### src/rtl/rtc_bus_sequencer.sv
// Sole master of the RTC multiplexed address/data bus: runs write bursts (hold, set-values, release)
// and read bursts (transfer command, nine reads), presenting read-back values as one coherent set.
module rtc_bus_sequencer #(
  parameter int PHASE_CYC = 4
) (
  input  logic       clk,
  input  logic       reset,
  input  logic       wr_req,
  input  logic [1:0] wr_sel,
  input  logic       rd_req,
  input  logic [7:0] diaw,
  input  logic [7:0] mesw,
  input  logic [7:0] annow,
  input  logic [7:0] rhoraw,
  input  logic [7:0] rminw,
  input  logic [7:0] rsegw,
  input  logic [7:0] thoraw,
  input  logic [7:0] tminw,
  input  logic [7:0] tsegw,
  input  logic [7:0] ad_in,
  output logic [7:0] ad_out,
  output logic       ad_oe,
  output logic       cs_n,
  output logic       rd_n,
  output logic       wr_n,
  output logic       a_d,
  output logic [7:0] dia,
  output logic [7:0] mes,
  output logic [7:0] anno,
  output logic [7:0] rhora,
  output logic [7:0] rmin,
  output logic [7:0] rseg,
  output logic [7:0] thora,
  output logic [7:0] tmin,
  output logic [7:0] tseg,
  output logic       busy,
  output logic       done,
  output logic       rd_valid,
  output logic [2:0] fsm_state
);

  typedef enum logic [2:0] {S_IDLE, S_ADDR, S_GAP, S_DATA, S_REC} state_t;

  localparam logic [7:0] PHASE_LAST = 8'(PHASE_CYC - 1);

  // Handshake: wr_req/rd_req are single-cycle pulses with no ready; each sets a one-deep
  // pending flag that is consumed when its burst leaves IDLE. done/rd_valid are one-cycle pulses.
  state_t     state, state_n;
  logic [7:0] phase;
  logic       phase_last;
  logic [3:0] slot, slot_n, next_slot;
  logic       last_slot;
  logic       burst_rd;
  logic [1:0] burst_sel;
  logic [1:0] sel_q;
  logic       wr_pend, rd_pend;
  logic       start_wr, start_rd, burst_end;
  logic       wr_accept;
  logic [7:0] acc_addr, acc_data;
  logic       acc_read;
  logic [7:0] snap   [9];
  logic [7:0] shadow [9];

  // Slot k (1..9) is one of the nine time/timer registers in burst order.
  function automatic logic [7:0] reg_addr_of(input logic [3:0] k);
    case (k)
      4'd1:    reg_addr_of = 8'h24;
      4'd2:    reg_addr_of = 8'h25;
      4'd3:    reg_addr_of = 8'h26;
      4'd4:    reg_addr_of = 8'h23;
      4'd5:    reg_addr_of = 8'h22;
      4'd6:    reg_addr_of = 8'h21;
      4'd7:    reg_addr_of = 8'h43;
      4'd8:    reg_addr_of = 8'h42;
      4'd9:    reg_addr_of = 8'h41;
      default: reg_addr_of = 8'h00;
    endcase
  endfunction

  assign phase_last = (phase == PHASE_LAST);
  assign wr_accept  = wr_req && (wr_sel != 2'b00);
  assign last_slot  = burst_rd ? (slot == 4'd9) : (slot == 4'd10);
  assign busy       = (state != S_IDLE);
  assign fsm_state  = state;

  // Write bursts skip unselected groups; slot 0 is hold, slot 10 is release.
  always_comb begin
    next_slot = slot + 4'd1;
    if (!burst_rd) begin
      if (next_slot >= 4'd1 && next_slot <= 4'd6 && !burst_sel[0]) next_slot = 4'd7;
      if (next_slot >= 4'd7 && next_slot <= 4'd9 && !burst_sel[1]) next_slot = 4'd10;
    end
  end

  always_comb begin
    acc_addr = 8'h00;
    acc_data = 8'h00;
    acc_read = 1'b0;
    if (slot == 4'd0) begin
      acc_addr = burst_rd ? 8'hF0 : 8'h02;
      acc_data = burst_rd ? 8'hF0 : 8'h10;
    end else if (slot == 4'd10) begin
      acc_addr = 8'h02;
      acc_data = 8'h00;
    end else if (slot <= 4'd9) begin
      acc_addr = reg_addr_of(slot);
      acc_data = snap[slot - 4'd1];
      acc_read = burst_rd;
    end
  end

  always_comb begin
    state_n   = state;
    slot_n    = slot;
    start_wr  = 1'b0;
    start_rd  = 1'b0;
    burst_end = 1'b0;
    cs_n      = 1'b1;
    rd_n      = 1'b1;
    wr_n      = 1'b1;
    a_d       = 1'b1;
    ad_oe     = 1'b0;
    ad_out    = 8'h00;
    case (state)
      S_IDLE: begin
        if (wr_pend) begin
          state_n  = S_ADDR;
          slot_n   = 4'd0;
          start_wr = 1'b1;
        end else if (rd_pend) begin
          state_n  = S_ADDR;
          slot_n   = 4'd0;
          start_rd = 1'b1;
        end
      end
      S_ADDR: begin
        cs_n   = 1'b0;
        a_d    = 1'b0;
        wr_n   = 1'b0;
        ad_oe  = 1'b1;
        ad_out = acc_addr;
        if (phase_last) state_n = S_GAP;
      end
      S_GAP: begin
        cs_n   = 1'b0;
        a_d    = 1'b0;
        ad_oe  = 1'b1;
        ad_out = acc_addr;
        if (phase_last) state_n = S_DATA;
      end
      S_DATA: begin
        cs_n = 1'b0;
        if (acc_read) begin
          rd_n = 1'b0;
        end else begin
          wr_n   = 1'b0;
          ad_oe  = 1'b1;
          ad_out = acc_data;
        end
        if (phase_last) state_n = S_REC;
      end
      S_REC: begin
        if (phase_last) begin
          if (last_slot) begin
            state_n   = S_IDLE;
            burst_end = 1'b1;
          end else begin
            state_n = S_ADDR;
            slot_n  = next_slot;
          end
        end
      end
      default: state_n = S_IDLE;
    endcase
  end

  always_ff @(posedge clk or posedge reset) begin
    if (reset) begin
      state     <= S_IDLE;
      phase     <= 8'h00;
      slot      <= 4'd0;
      burst_rd  <= 1'b0;
      burst_sel <= 2'b00;
      sel_q     <= 2'b00;
      wr_pend   <= 1'b0;
      rd_pend   <= 1'b0;
      done      <= 1'b0;
      rd_valid  <= 1'b0;
      dia       <= 8'h00;
      mes       <= 8'h00;
      anno      <= 8'h00;
      rhora     <= 8'h00;
      rmin      <= 8'h00;
      rseg      <= 8'h00;
      thora     <= 8'h00;
      tmin      <= 8'h00;
      tseg      <= 8'h00;
      for (int i = 0; i < 9; i++) begin
        snap[i]   <= 8'h00;
        shadow[i] <= 8'h00;
      end
    end else begin
      state <= state_n;
      slot  <= slot_n;
      phase <= (state == S_IDLE || phase_last) ? 8'h00 : phase + 8'd1;

      // A new request on the consuming edge stays pending for the next burst.
      if (wr_accept) begin
        wr_pend <= 1'b1;
        sel_q   <= wr_sel;
      end else if (start_wr) begin
        wr_pend <= 1'b0;
      end
      if (rd_req)        rd_pend <= 1'b1;
      else if (start_rd) rd_pend <= 1'b0;

      if (start_wr) begin
        burst_rd  <= 1'b0;
        burst_sel <= sel_q;
        snap[0]   <= diaw;
        snap[1]   <= mesw;
        snap[2]   <= annow;
        snap[3]   <= rhoraw;
        snap[4]   <= rminw;
        snap[5]   <= rsegw;
        snap[6]   <= thoraw;
        snap[7]   <= tminw;
        snap[8]   <= tsegw;
      end else if (start_rd) begin
        burst_rd  <= 1'b1;
      end

      if (state == S_DATA && phase_last && acc_read) shadow[slot - 4'd1] <= ad_in;

      done     <= burst_end;
      rd_valid <= burst_end && burst_rd;
      if (burst_end && burst_rd) begin
        dia   <= shadow[0];
        mes   <= shadow[1];
        anno  <= shadow[2];
        rhora <= shadow[3];
        rmin  <= shadow[4];
        rseg  <= shadow[5];
        thora <= shadow[6];
        tmin  <= shadow[7];
        tseg  <= shadow[8];
      end
    end
  end

endmodule

### config.mk
export PLATFORM = ihp-sg13g2
export DESIGN_NAME = rtc_bus_sequencer
export DESIGN_NICKNAME = d
export VERILOG_FILES = /design/src/rtl/rtc_bus_sequencer.sv
export SDC_FILE = /design/constraint.sdc
export NUM_CORES = 1
export LEC_CHECK = 0
export BUFFER_PORTS_ARGS = -buffer_cell sg13g2_buf_4
export CAP_MARGIN = 5
export CORE_MARGIN = 20
export CORE_UTILIZATION = 49
export DETAILED_ROUTE_END_ITERATION = 10
export HOLD_SLACK_MARGIN = 0.02
export PLACE_DENSITY = 0.76
export SLEW_MARGIN = 25
export SYNTH_ARGS = -nofsm -noshare
export SYNTH_HDL_FRONTEND = slang
export SYNTH_SLANG_ARGS = --single-unit
### constraint.sdc
create_clock -name clk -period 6.3 [get_ports clk]
set_input_delay 1.26 -clock clk [delete_from_list [all_inputs] [get_ports clk]]
set_output_delay 1.26 -clock clk [all_outputs]
set_load 0.01 [all_outputs]
# Yosys cells after proc, flatten, opt, wreduce, memory -nomap -nowiden
# Memory sizes are Yosys's and may differ from the RTL's.
# Cells that the tools add are included.
# classes
addsub,3
multipliers,0
n_div,0
magnitude_cmp,7
eq_ne,13
n_shift,0
n_mux,59
bitwise,1
n_reduce_logical,24
# op_table
operator,count
8-bit 2-to-1 mux,13
72-bit bitwise mux,1
8-bit binary-select mux with 4-bit select,1
8-bit demux with 4-bit select,1
4-bit 2-to-1 mux,8
1-bit 2-to-1 mux,24
3-bit 2-to-1 mux,6
8-bit case mux with 2 select lines,1
3-bit case mux with 5 select lines,1
"2-bit != test, second input constant",5
2-bit nonzero test,5
1-bit logical AND,9
"8-bit by 1-bit adder with 8-bit output, second input constant",1
"4-bit equality test, second input constant",2
"8-bit by 2-bit equality test with 1-bit output, second input constant",1
"4-bit less-or-equal comparator, second input constant",2
4-bit case mux with 2 select lines,1
"3-bit by 2-bit equality test with 1-bit output, second input constant",2
"5-bit greater-or-equal comparator, second input constant",1
"5-bit by 1-bit < comparator with 1-bit output, second input constant",1
4-bit inverter with 5-bit output,1
5-bit AND reduction,1
"4-bit by 1-bit adder with 4-bit output, second input constant",1
"4-bit by 1-bit greater-or-equal comparator with 1-bit output, second input constant",1
15 further kinds,17
# word_totals
register_bits,240
latchBits,0
ramBits,0
mem_bits_ro,80
input_bits,86
mem_count,1
# memory_table
name,depth,word_bits,read_ports,rd_clocked_by_memory_dff,wr,line_no,source
(name not given),16,5,1,0,0,66,case (k)

# Longest topological paths before layout
# Gate-level depths: netlist of the first run.
# depth
depth_word,14
ltp_mapped,8
depth_no_buf,5

# Worst setup path after synthesis of the first run
# OpenSTA, ideal clock, no wires.
# synth_path
path_kind,register to output
startpoint,register slot[0]
endpoint,output port ad_out[3]
arrival_time_ns,1.110
required_ns,5.040
slack_ns,3.930
stages_incl_launch_ff,8
cell_sequence,dfrbpq_1 > buf_2 > buf_2 > buf_1 > buf_1 > mux4_1 > a221oi_1 > nor2_1
# synth_between
elab_chain_cells,10
# synth_lines
item,line_no,source
from (decl),51,"logic [3:0] slot, slot_n, next_slot;"
from (signal assigned),204,slot <= slot_n;
4-bit by 1-bit subtractor with 4-bit output,107,acc_data = snap[slot - 4'd1];
4-bit inverter with 5-bit output (implied by the code),107,
8-bit binary-select mux with 4-bit select,107,
8-bit 2-to-1 mux (implied by the code) (2 in series),107,
8-bit 2-to-1 mux,105,end else if (slot <= 4'd9) begin
8-bit 2-to-1 mux,102,end else if (slot == 4'd10) begin
8-bit 2-to-1 mux,99,if (slot == 4'd0) begin
8-bit 2-to-1 mux,153,if (acc_read) begin
8-bit case mux with 2 select lines *,124,case (state)
to (decl),21,"output logic [7:0] ad_out,"
# Mark *: on every way between the ends. The rest lies on a longest branch, timed or not. The select of a mux whose other input is x is not followed.

# Worst setup path in the final report of the first run
# layout_path
startpoint,register slot[1]
endpoint,output port ad_out[2]
# Same word-level chain as after synthesis.

==> results of run 1 <==
stage by stage:
stage | setup WS, ps | instances | hold slack, ps | power (mW) | instance area, um^2
final | 2830 | 1019 | 294 | 4.95 | 23300
after global placement | 3250 | 978 | 289 | 3.68 | 21600
after CTS | 2840 | 1019 | 298 | 4.97 | 23300
after global routing | 2670 | 1019 | 319 | 5.14 | 23300
after floorplan | 774 | 769 | 269 | 3.36 | 19000
after detailed placement | 3180 | 978 | 287 | 3.69 | 21600
cell type report:
| cell class | instances | area, um^2 |
|---|---|---|
| repair buffers | 272 | 3250 |
| flip-flops and latches | 240 | 11800 |
| inverters | 13 | 70.8 |
| multi-input cells | 453 | 6530 |
| clock buffers | 41 | 1660 |
| fillers | 1745 | 14700 |
logic make-up after synthesis:
group	count (synthesis)	share of synthesized area, %
mux	240	23.6
flops	240	61.8
simple gates	132	6.24
buf+inv	76	3.93
compound gates	72	3.78
xor+xnor	9	0.686
worst max-delay path, stage by stage (launching register included):
cell and delay, ps:
dfrbpq_1 190, buf_1 150, buf_1 160, buf_1 200
buf_1 240, buf_1 300, mux4_1 230, a22oi_1 70
o21ai_1 200, buf_4 170
synth_stat cells (8+ instances only):
master,n,area [um^2]
nand4_1,8,87.1
nand2b_1,11,99.8
inv_1,13,70.8
buf_1,37,269
mux2_1,233,4230
nor2b_1,15,136
o21ai_1,27,245
a21oi_1,23,209
nor2_1,27,196
nand2_1,22,160
dfrbpq_1,240,11800
a22oi_1,12,130
buf_4,13,189
nand3_1,20,181
flip-flops by register name (all words and copies together), names as in the netlist:
name,cells
shadow,72
snap,72
anno,8
dia,8
mes,8
phase,8
rhora,8
rmin,8
rseg,8
thora,8
tmin,8
tseg,8
slot,4
fsm_state,3
burst_sel,2
sel_q,2
burst_rd,1
done,1
rd_pend,1
rd_valid,1
wr_pend,1
where the power goes:
| part | switching (mW) | internal [mW] |
|---|---|---|
| registers | 0.141 | 2.47 |
| logic | 0.490 | 0.571 |
| clock network | 0.430 | 0.841 |
| total | 1.06 | 3.89 |
worst max-delay path by stage:
stage                  from        end  slack (ps)  depth (start not counted)
finish              slot[1]  ad_out[2]        2830                          9
floorplan             reset    anno[0]         770                          1
detailed placement  slot[1]  ad_out[2]        3180                          9
CTS                 slot[1]  ad_out[2]        2840                          9
global route        slot[1]  ad_out[3]        2670                         11
global placement    slot[1]  ad_out[2]        3250                          9
routing by layer:
metal / GRT usage [%] / up-vias / part of all wire (%)
Metal5: 0 / - / 0
Metal4: 0 / 0 / 0.77
Metal3: 14.4 / 74 / 49
Metal2: 18.8 / 2960 / 50
Metal1: - / 3422 / -
==> flow_metrics.env, run 1 <==
export IMPL_die_height_um=237
export IMPL_clock_path_buffers=3
export IMPL_fin_setup_tns_ps=0
export IMPL_power_leakage_nw=1130
export IMPL_drt_iter0_markers=290
export IMPL_die_area_mm2=0.0562
export IMPL_worstHoldStart="phase[0]"
export IMPL_antenna_found_initial=0
export IMPL_synthFlopType="dfrbpq_1"
export IMPL_worst_ep_required_time_ps=5040
export IMPL_drive_gt1_share_pct=21.5
export IMPL_ff2ff_path_depth=9
export IMPL_io_buffers=176
export IMPL_max_slew_margin_rel_pct=68.5
export IMPL_tightest_slew_ps=789
export IMPL_numCtsBuffers=39
export IMPL_ys_seq_elements=240
export IMPL_clkLatencyLatePin_ps=300
export IMPL_root_buffer="buf_8"
export IMPL_status="complete, no violations"
export IMPL_initial_core_util_pct=50.2
export IMPL_route_metal3_wl_um=17100
export IMPL_drv_fanout=0
export IMPL_cts_resized=0
export IMPL_rows=51
export IMPL_syn_inst=769
export IMPL_grt_pass1_wl_um=52500
export IMPL_slew_viol_final=0
export IMPL_syn_num_nets=855
export IMPL_path_max_fanout=8
export IMPL_cts_setup_buffers=0
export IMPL_grt_pass1_vias=7102
export IMPL_cts_sinks=240
export IMPL_viasPerCell=6.34
export IMPL_io_pin_count=177
export IMPL_grt_max_degree=9
export IMPL_coreArea_mm2=0.0379
export IMPL_skew_ps=10.2
export IMPL_tapCellCount=0
export IMPL_min_period_ps=3470
export IMPL_final_antenna_net_count=0
export IMPL_ys_seq_area_share_pct=61.8
export IMPL_startpoint_type="flip-flop"
export IMPL_syn_area_mm2=0.0190
export IMPL_whs_path_depth=1
export IMPL_synth_distinct_cells=32
export IMPL_clkTransAtPathRegs_ps=30
export IMPL_htreeDepth=3
export IMPL_p_per_area_mw_per_mm2=213
export IMPL_postLayoutCoreUtil_pct=61.4
export IMPL_max_freq_ghz=0.288
export IMPL_cts_tree="built"
export IMPL_synth_avg_cell_area_um2=24.8
export IMPL_n_antenna_cell=0
export IMPL_wl_per_cell_um=34.2
export IMPL_min_period_over_period_pct=55.1
export IMPL_min_path_type="flip-flop to flip-flop"
export IMPL_area_growth_pct=22.3
export IMPL_dp_hpwl_um=27000
export IMPL_r2r_start="slot[0]"
export IMPL_drv_cap=0
export IMPL_drc=0
export IMPL_grt_overflow=0
export IMPL_min_to="phase[0]"
export IMPL_rsz0062_at_grt="no"
export IMPL_finalWeightedCongestion=0.579
export IMPL_hold_buffers=0
export IMPL_vias=6456
export IMPL_wl_um=34800
export IMPL_critPathCaptureType="output pin"
export IMPL_wl_metal4_um=268
export IMPL_drt_metal2_wl_um=17400
export IMPL_mostFrequentLayoutCells="240 x dfrbpq_1, 233 x mux2_1, 176 x buf_4"
export IMPL_yosys_warnings=1
export IMPL_peakVddDrop_v=0.00211
export IMPL_mostFrequentLayoutCell="dfrbpq_1"
export IMPL_cp_arrival_ps=2210
export IMPL_die_w_um=237
export IMPL_worstSetupPathType="flip-flop to output pin"
export IMPL_rr_endpoint="rseg[4]"
export IMPL_hold_viol=0
export IMPL_dr_pass1_iters=4
export IMPL_setup_viol=0
export IMPL_fin_nets=1105
export IMPL_track_usage_pct=8.18
export IMPL_r2r_slack_ps=3730
Power figures use the tool's default switching activity.
==> run 2, diff against run 1 <==
PLACE_DENSITY = 0.79   (was 0.76)
clock period = 2.9 ns   (was 6.3 ns; I/O delays follow)
==> run 2 against run 1 <==
- die area is the same
- cell count increased by 0.98%
- critical path depth stayed put
- power rose by 120%
- non-clock buffer count grew 10
- worst hold slack improved by 6.1 ps
- design area is 0.46% higher
- register-to-register slack got worse by 2900 ps
- combinational power rose by 120%
- critical path type unchanged
- largest power group unchanged
==> flow_metrics.env, run 2 (same netlist as run 1, synthesis figures left out) <==
export IMPL_skew_ps=7.97
export IMPL_n_antenna_cell=0
export IMPL_dp_hpwl_um=27500
export IMPL_die_height_um=237
export IMPL_min_period_over_period_pct=82.6
export IMPL_worst_ep_required_time_ps=2320
export IMPL_worstHoldStart="phase[0]"
export IMPL_numCtsBuffers=39
export IMPL_max_freq_ghz=0.418
export IMPL_vias=6525
export IMPL_die_area_mm2=0.0562
export IMPL_grt_pass1_wl_um=53400
export IMPL_clock_path_buffers=3
export IMPL_max_stage_delay_ps=280
export IMPL_comb_power_share_pct=21.4
export IMPL_min_path_type="flip-flop to flip-flop"
export IMPL_switching_share_pct=21.2
export IMPL_route_metal3_wl_um=17800
export IMPL_reg_top3="shadow (72), snap (72)"
export IMPL_wl_metal4_um=706
export IMPL_track_usage_pct=8.27
export IMPL_max_slew_margin_rel_pct=76.2
export IMPL_crit_chain="buf_1 -> buf_1 -> buf_1 -> mux2_1 -> nor2_1 -> a21oi_1 -> a221oi_1 -> nor2_1 -> buf_4"
export IMPL_ff2ff_path_depth=7
export IMPL_dr_pass1_iters=4
export IMPL_tapCellCount=0
export IMPL_seq_power_share_pct=52.9
export IMPL_drive_gt1_share_pct=22.1
export IMPL_htreeDepth=3
export IMPL_drc=0
export IMPL_finalWeightedCongestion=0.581
export IMPL_rows=51
export IMPL_final_antenna_net_count=0
export IMPL_crit_top_cell="buf_1"
export IMPL_p_per_area_mw_per_mm2=459
export IMPL_hold_buffers=0
export IMPL_rr_endpoint="thora[1]"
export IMPL_fin_nets=1115
export IMPL_viasPerCell=6.34
export IMPL_die_w_um=237
export IMPL_r2r_start="phase[5]"
export IMPL_cts_sinks=240
export IMPL_drt_metal2_wl_um=16500
export IMPL_wl_per_cell_um=34.0
export IMPL_power_leakage_nw=1130
export IMPL_fin_setup_tns_ps=0
export IMPL_peakVddDrop_v=0.0126
export IMPL_mostFrequentLayoutCell="dfrbpq_1"
export IMPL_worstSetupPathType="flip-flop to output pin"
export IMPL_setup_viol=0
export IMPL_grt_pass1_vias=7282
export IMPL_tightest_slew_ps=596
export IMPL_cpMaxStageDelayCell="buf_1"
export IMPL_slew_viol_final=0
export IMPL_hold_viol=0
export IMPL_cts_setup_buffers=0
export IMPL_min_period_ps=2400
export IMPL_cp_arrival_ps=1820
export IMPL_initial_core_util_pct=50.2
export IMPL_grt_overflow=0
export IMPL_coreArea_mm2=0.0379
export IMPL_cts_tree="built"
export IMPL_mostFrequentLayoutCells="240 x dfrbpq_1, 233 x mux2_1, 177 x buf_4"
export IMPL_root_buffer="buf_8"
export IMPL_clockPowerShare_pct=25.7
export IMPL_io_buffers=176
export IMPL_cts_resized=0
export IMPL_antenna_found_initial=0
export IMPL_whs_path_depth=1
export IMPL_nFillCells=1706
export IMPL_r2r_slack_ps=820
export IMPL_p_int_mw=8.45
export IMPL_clkTransAtPathRegs_ps=30
export IMPL_min_to="phase[0]"
export IMPL_drv_cap=0
export IMPL_io_pin_count=177
export IMPL_total_power_mw=10.7
export IMPL_path_max_fanout=8
export IMPL_status="complete, no violations"
export IMPL_p_switching_mw=2.28
export IMPL_drv_fanout=0
export IMPL_startpoint_type="flip-flop"
export IMPL_clkLatencyLatePin_ps=290
export IMPL_critPathCaptureType="output pin"
export IMPL_rsz0062_at_grt="no"
export IMPL_grt_max_degree=9
export IMPL_wl_um=35000
export IMPL_drt_iter0_markers=283
export IMPL_area_growth_pct=22.8
run 2: final cells by class:
class | count | area (um^2) | area share (%)
Timing Repair Buffer | 282 | 3360 | 14.4
Multi-Input combinational cell | 453 | 6530 | 27.9
Sequential cell | 240 | 11800 | 50.3
Inverter | 13 | 72.6 | 0.310
Clock buffer | 41 | 1660 | 7.12
run 2: how the worst max path moves through the flow:
stage / slack [ps] / from / end / cells past startpoint
detailed placement: 800 / phase[5] / thora[1] / 7
global placement: 820 / slot[1] / ad_out[3] / 9
CTS: 490 / slot[1] / ad_out[3] / 9
global route: 330 / slot[1] / ad_out[3] / 9
finish: 500 / slot[1] / ad_out[3] / 9
floorplan: 60 / reset / anno[0] / 1
run 2: routing by layer:
layer   global-route usage [%]  vias up  share of wire, %
Metal1                       -     3454                 -
Metal2                    18.2     2971                47
Metal3                    15.1      100                51
Metal4                  0.0781        0               2.0
Metal5                       0        -                 0
run 2: through the flow:
step	instance area [um^2]	util (%)	worst slack [ps]	instances	hold slack, ps
6_report	23400	61.6	505	1029	300
3_3_place_gp	21700	57.3	816	988	287
3_5_place_dp	21700	57.3	800	988	291
2_1_floorplan	19000	-	56.9	769	269
5_1_grt	23400	61.6	325	1029	310
4_1_cts	23400	61.6	488	1029	298
run 2: power by group through the flow:
| stage | clock network (mW) | logic [mW] | registers (mW) |
|---|---|---|---|
| finish | 2.76 | 2.29 | 5.67 |
| global route | 2.90 | 2.50 | 5.74 |
| CTS | 2.78 | 2.30 | 5.68 |
| detailed placement | 0 | 2.29 | 5.71 |
| global placement | 0 | 2.26 | 5.71 |
| floorplan | 0 | 1.67 | 5.59 |
run 2: worst max-delay path: cells and delay by family (launching register included):
| family | cells | cell delay [ps] |
|---|---|---|
| buf+inv | 4 | 770 |
| flops | 1 | 210 |
| mux | 1 | 220 |
| compound gates | 2 | 200 |
| simple gates | 2 | 130 |
==> run 3, diff against run 2 <==
ABC_AREA = 1   (was unset)
PLACE_DENSITY = 0.75   (was 0.79)
clock period = 2.3 ns   (was 2.9 ns; I/O delays follow)
==> run 3 against run 2 <==
- sequential cell count did not move
- sequential share of layout area shrank 0.87 points
- setup slack got worse by 340 ps
- cell count rose by 32%
- register-to-register slack lost 370 ps
- clock skew rose by 0.66 ps
- clock-buffer cell count unchanged
- critical path type unchanged
- highest routed layer unchanged
==> flow_metrics.env, run 3 <==
export IMPL_min_to="shadow[50]"
export IMPL_p_per_area_mw_per_mm2=525
export IMPL_rsz0062_at_grt="no"
export IMPL_reg_top3="shadow (72), snap (72)"
export IMPL_max_slew_margin_rel_pct=84.2
export IMPL_status="complete, no violations"
export IMPL_n_antenna_cell=0
export IMPL_tightest_slew_ps=395
export IMPL_max_freq_ghz=0.469
export IMPL_synth_avg_cell_area_um2=18.3
export IMPL_ys_seq_area_share_pct=59.9
export IMPL_critPathCaptureType="output pin"
export IMPL_worst_ep_required_time_ps=1840
export IMPL_wl_per_cell_um=28.5
export IMPL_whs_path_depth=2
export IMPL_finalWeightedCongestion=0.577
export IMPL_hold_viol=0
export IMPL_nFillCells=1935
export IMPL_vias=8069
export IMPL_syn_num_nets=1160
export IMPL_r2r_slack_ps=450
export IMPL_dr_pass1_iters=4
export IMPL_synthMostInstantiatedCell="nand2_1"
export IMPL_clockPowerShare_pct=27.8
export IMPL_r2r_start="slot[1]"
export IMPL_min_period_over_period_pct=92.6
export IMPL_startpoint_type="flip-flop"
export IMPL_clkTransAtPathRegs_ps=20
export IMPL_peakVddDrop_v=0.0151
export IMPL_min_period_ps=2130
export IMPL_path_max_fanout=8
export IMPL_cts_sinks=240
export IMPL_grt_pass1_vias=8329
export IMPL_comb_power_share_pct=17.3
export IMPL_rows=52
export IMPL_synthTopCellsByCount="254 x nand2_1, 240 x dfrbpq_1, 124 x o21ai_1"
export IMPL_wl_um=38700
export IMPL_clock_path_buffers=3
export IMPL_p_int_mw=10.0
export IMPL_rr_endpoint="thora[4]"
export IMPL_mostFrequentLayoutCells="254 x nand2_1, 240 x dfrbpq_1, 180 x buf_4"
export IMPL_skew_ps=8.64
export IMPL_fin_setup_tns_ps=0
export IMPL_syn_inst=1074
export IMPL_drv_fanout=0
export IMPL_yosys_top_cells_area="dfrbpq_1 60%, nand2_1 9.4%, mux2_1 6.5%, o21ai_1 5.7%, buf_8 3.0%"
export IMPL_worstSetupPathType="flip-flop to output pin"
export IMPL_final_area_mm2=0.0238
export IMPL_yosysTopAreaCellShare_pct=59.9
export IMPL_cp_arrival_ps=1670
export IMPL_cts_tree="built"
export IMPL_dp_hpwl_um=30100
export IMPL_synth_distinct_cells=28
export IMPL_min_path_type="flip-flop to flip-flop"
export IMPL_final_antenna_net_count=0
export IMPL_root_buffer="buf_8"
export IMPL_drt_iter0_markers=466
export IMPL_worstHoldStart="shadow[50]"
export IMPL_track_usage_pct=8.77
export IMPL_clkLatencyLatePin_ps=290
export IMPL_htreeDepth=3
export IMPL_antenna_found_initial=0
export IMPL_power_leakage_nw=1150
export IMPL_area_growth_pct=21.3
export IMPL_switching_share_pct=20.0
export IMPL_p_switching_mw=2.49
export IMPL_numCtsBuffers=39
export IMPL_tapCellCount=0
export IMPL_fin_nets=1442
export IMPL_ff2ff_path_depth=12
export IMPL_coreArea_mm2=0.0392
export IMPL_die_area_mm2=0.0576
export IMPL_grt_overflow=0
export IMPL_setup_viol=0
export IMPL_io_buffers=176
export IMPL_drive_gt1_share_pct=19.8
export IMPL_ys_seq_elements=240
export IMPL_die_w_um=240
export IMPL_viasPerCell=5.95
export IMPL_synthFlopType="dfrbpq_1"
export IMPL_io_pin_count=177
export IMPL_seq_power_share_pct=54.9
export IMPL_mostFrequentLayoutCell="nand2_1"
export IMPL_grt_pass1_wl_um=59000
export IMPL_dpl_cell_area_mm2=0.0221
export IMPL_slew_viol_final=0
export IMPL_synth_top_cell_by_area="dfrbpq_1"
export IMPL_grt_max_degree=9
export IMPL_drv_cap=0
export IMPL_yosys_warnings=1
export IMPL_syn_area_mm2=0.0196
export IMPL_drc=0
export IMPL_die_height_um=240
export IMPL_initial_core_util_pct=50.0
run 3: cell types whose count changed in the layout (fill, tap and decap cells not counted), moves of 14 or more:
cell | before | now
mux2_1 | 233 | 70
o21ai_1 | 27 | 124
nand2_1 | 22 | 254
inv_1 | 12 | 103
nand3_1 | 20 | 46
nor2_1 | 27 | 51
buf_1 | 99 | 113
run 3: area by class of cell:
type                       count  area, um^2  area share, %
inverter                     112         644           2.71
multi-input combinational    660        6210           26.1
sequential                   240       11800           49.4
clock buffer                  41        1660           6.99
timing repair buffer         303        3520           14.8
run 3: stage by stage:
step	cells	worst slack, ps	power [mW]	hold slack, ps	util, %
after floorplan	1074	576	8.45	259	-
after global placement	1312	424	9.01	268	56.3
after detailed placement	1312	383	9.05	280	56.3
after CTS	1353	63.6	12.5	289	60.5
after global routing	1356	11.8	12.9	301	60.6
final	1356	170	12.5	285	60.6
run 3: how the worst max path moves through the flow:
stage	from	to	slack [ps]	depth (start not counted)
finish	slot[1]	ad_out[2]	170	12
global route	slot[1]	ad_out[2]	10	12
CTS	slot[1]	ad_out[2]	60	12
detailed placement	slot[1]	ad_out[2]	380	12
global placement	slot[1]	ad_out[2]	420	11
floorplan	reset	anno[0]	580	1
run 3: critical path, stage by stage, from the launching register on:
cell and delay, ps:
dfrbpq_1 260, buf_1 180, inv_4 50, nor2_2 170
buf_4 190, buf_1 90, a22oi_1 70, nand2_1 70
nand2_1 60, nand3_1 40, nand2_1 50, nand2_1 50
buf_4 110
run 3: power groups by stage:
stage	Sequential [mW]	Clock [mW]	Combinational, mW
after detailed placement	6.91	0	2.14
after CTS	6.87	3.50	2.15
after floorplan	6.77	0	1.68
final	6.87	3.47	2.16
after global routing	6.93	3.64	2.36
after global placement	6.90	0	2.11
run 3: cell families after synthesis:
kind of cell	synth area share [%]
muxes	6.47
AOI/OAI and AO/OA	8.87
buffers and inverters	8.44
and+or+nand+nor	16.3
DFF	59.9
run 3: layer usage:
layer	wire, um	global-route usage (%)	vias to the layer above
Metal1	-	-	4236
Metal2	18900	20.3	3655
Metal3	18700	15.2	178
Metal4	1070	0.0603	0
Metal5	0	0	-
run 3: timing repair:
action | in CTS | in global routing
setup endpoints to repair | 0 | 7
setup buffers | 0 | 3
gates resized for setup | 0 | 5
hold buffers | 0 | 0
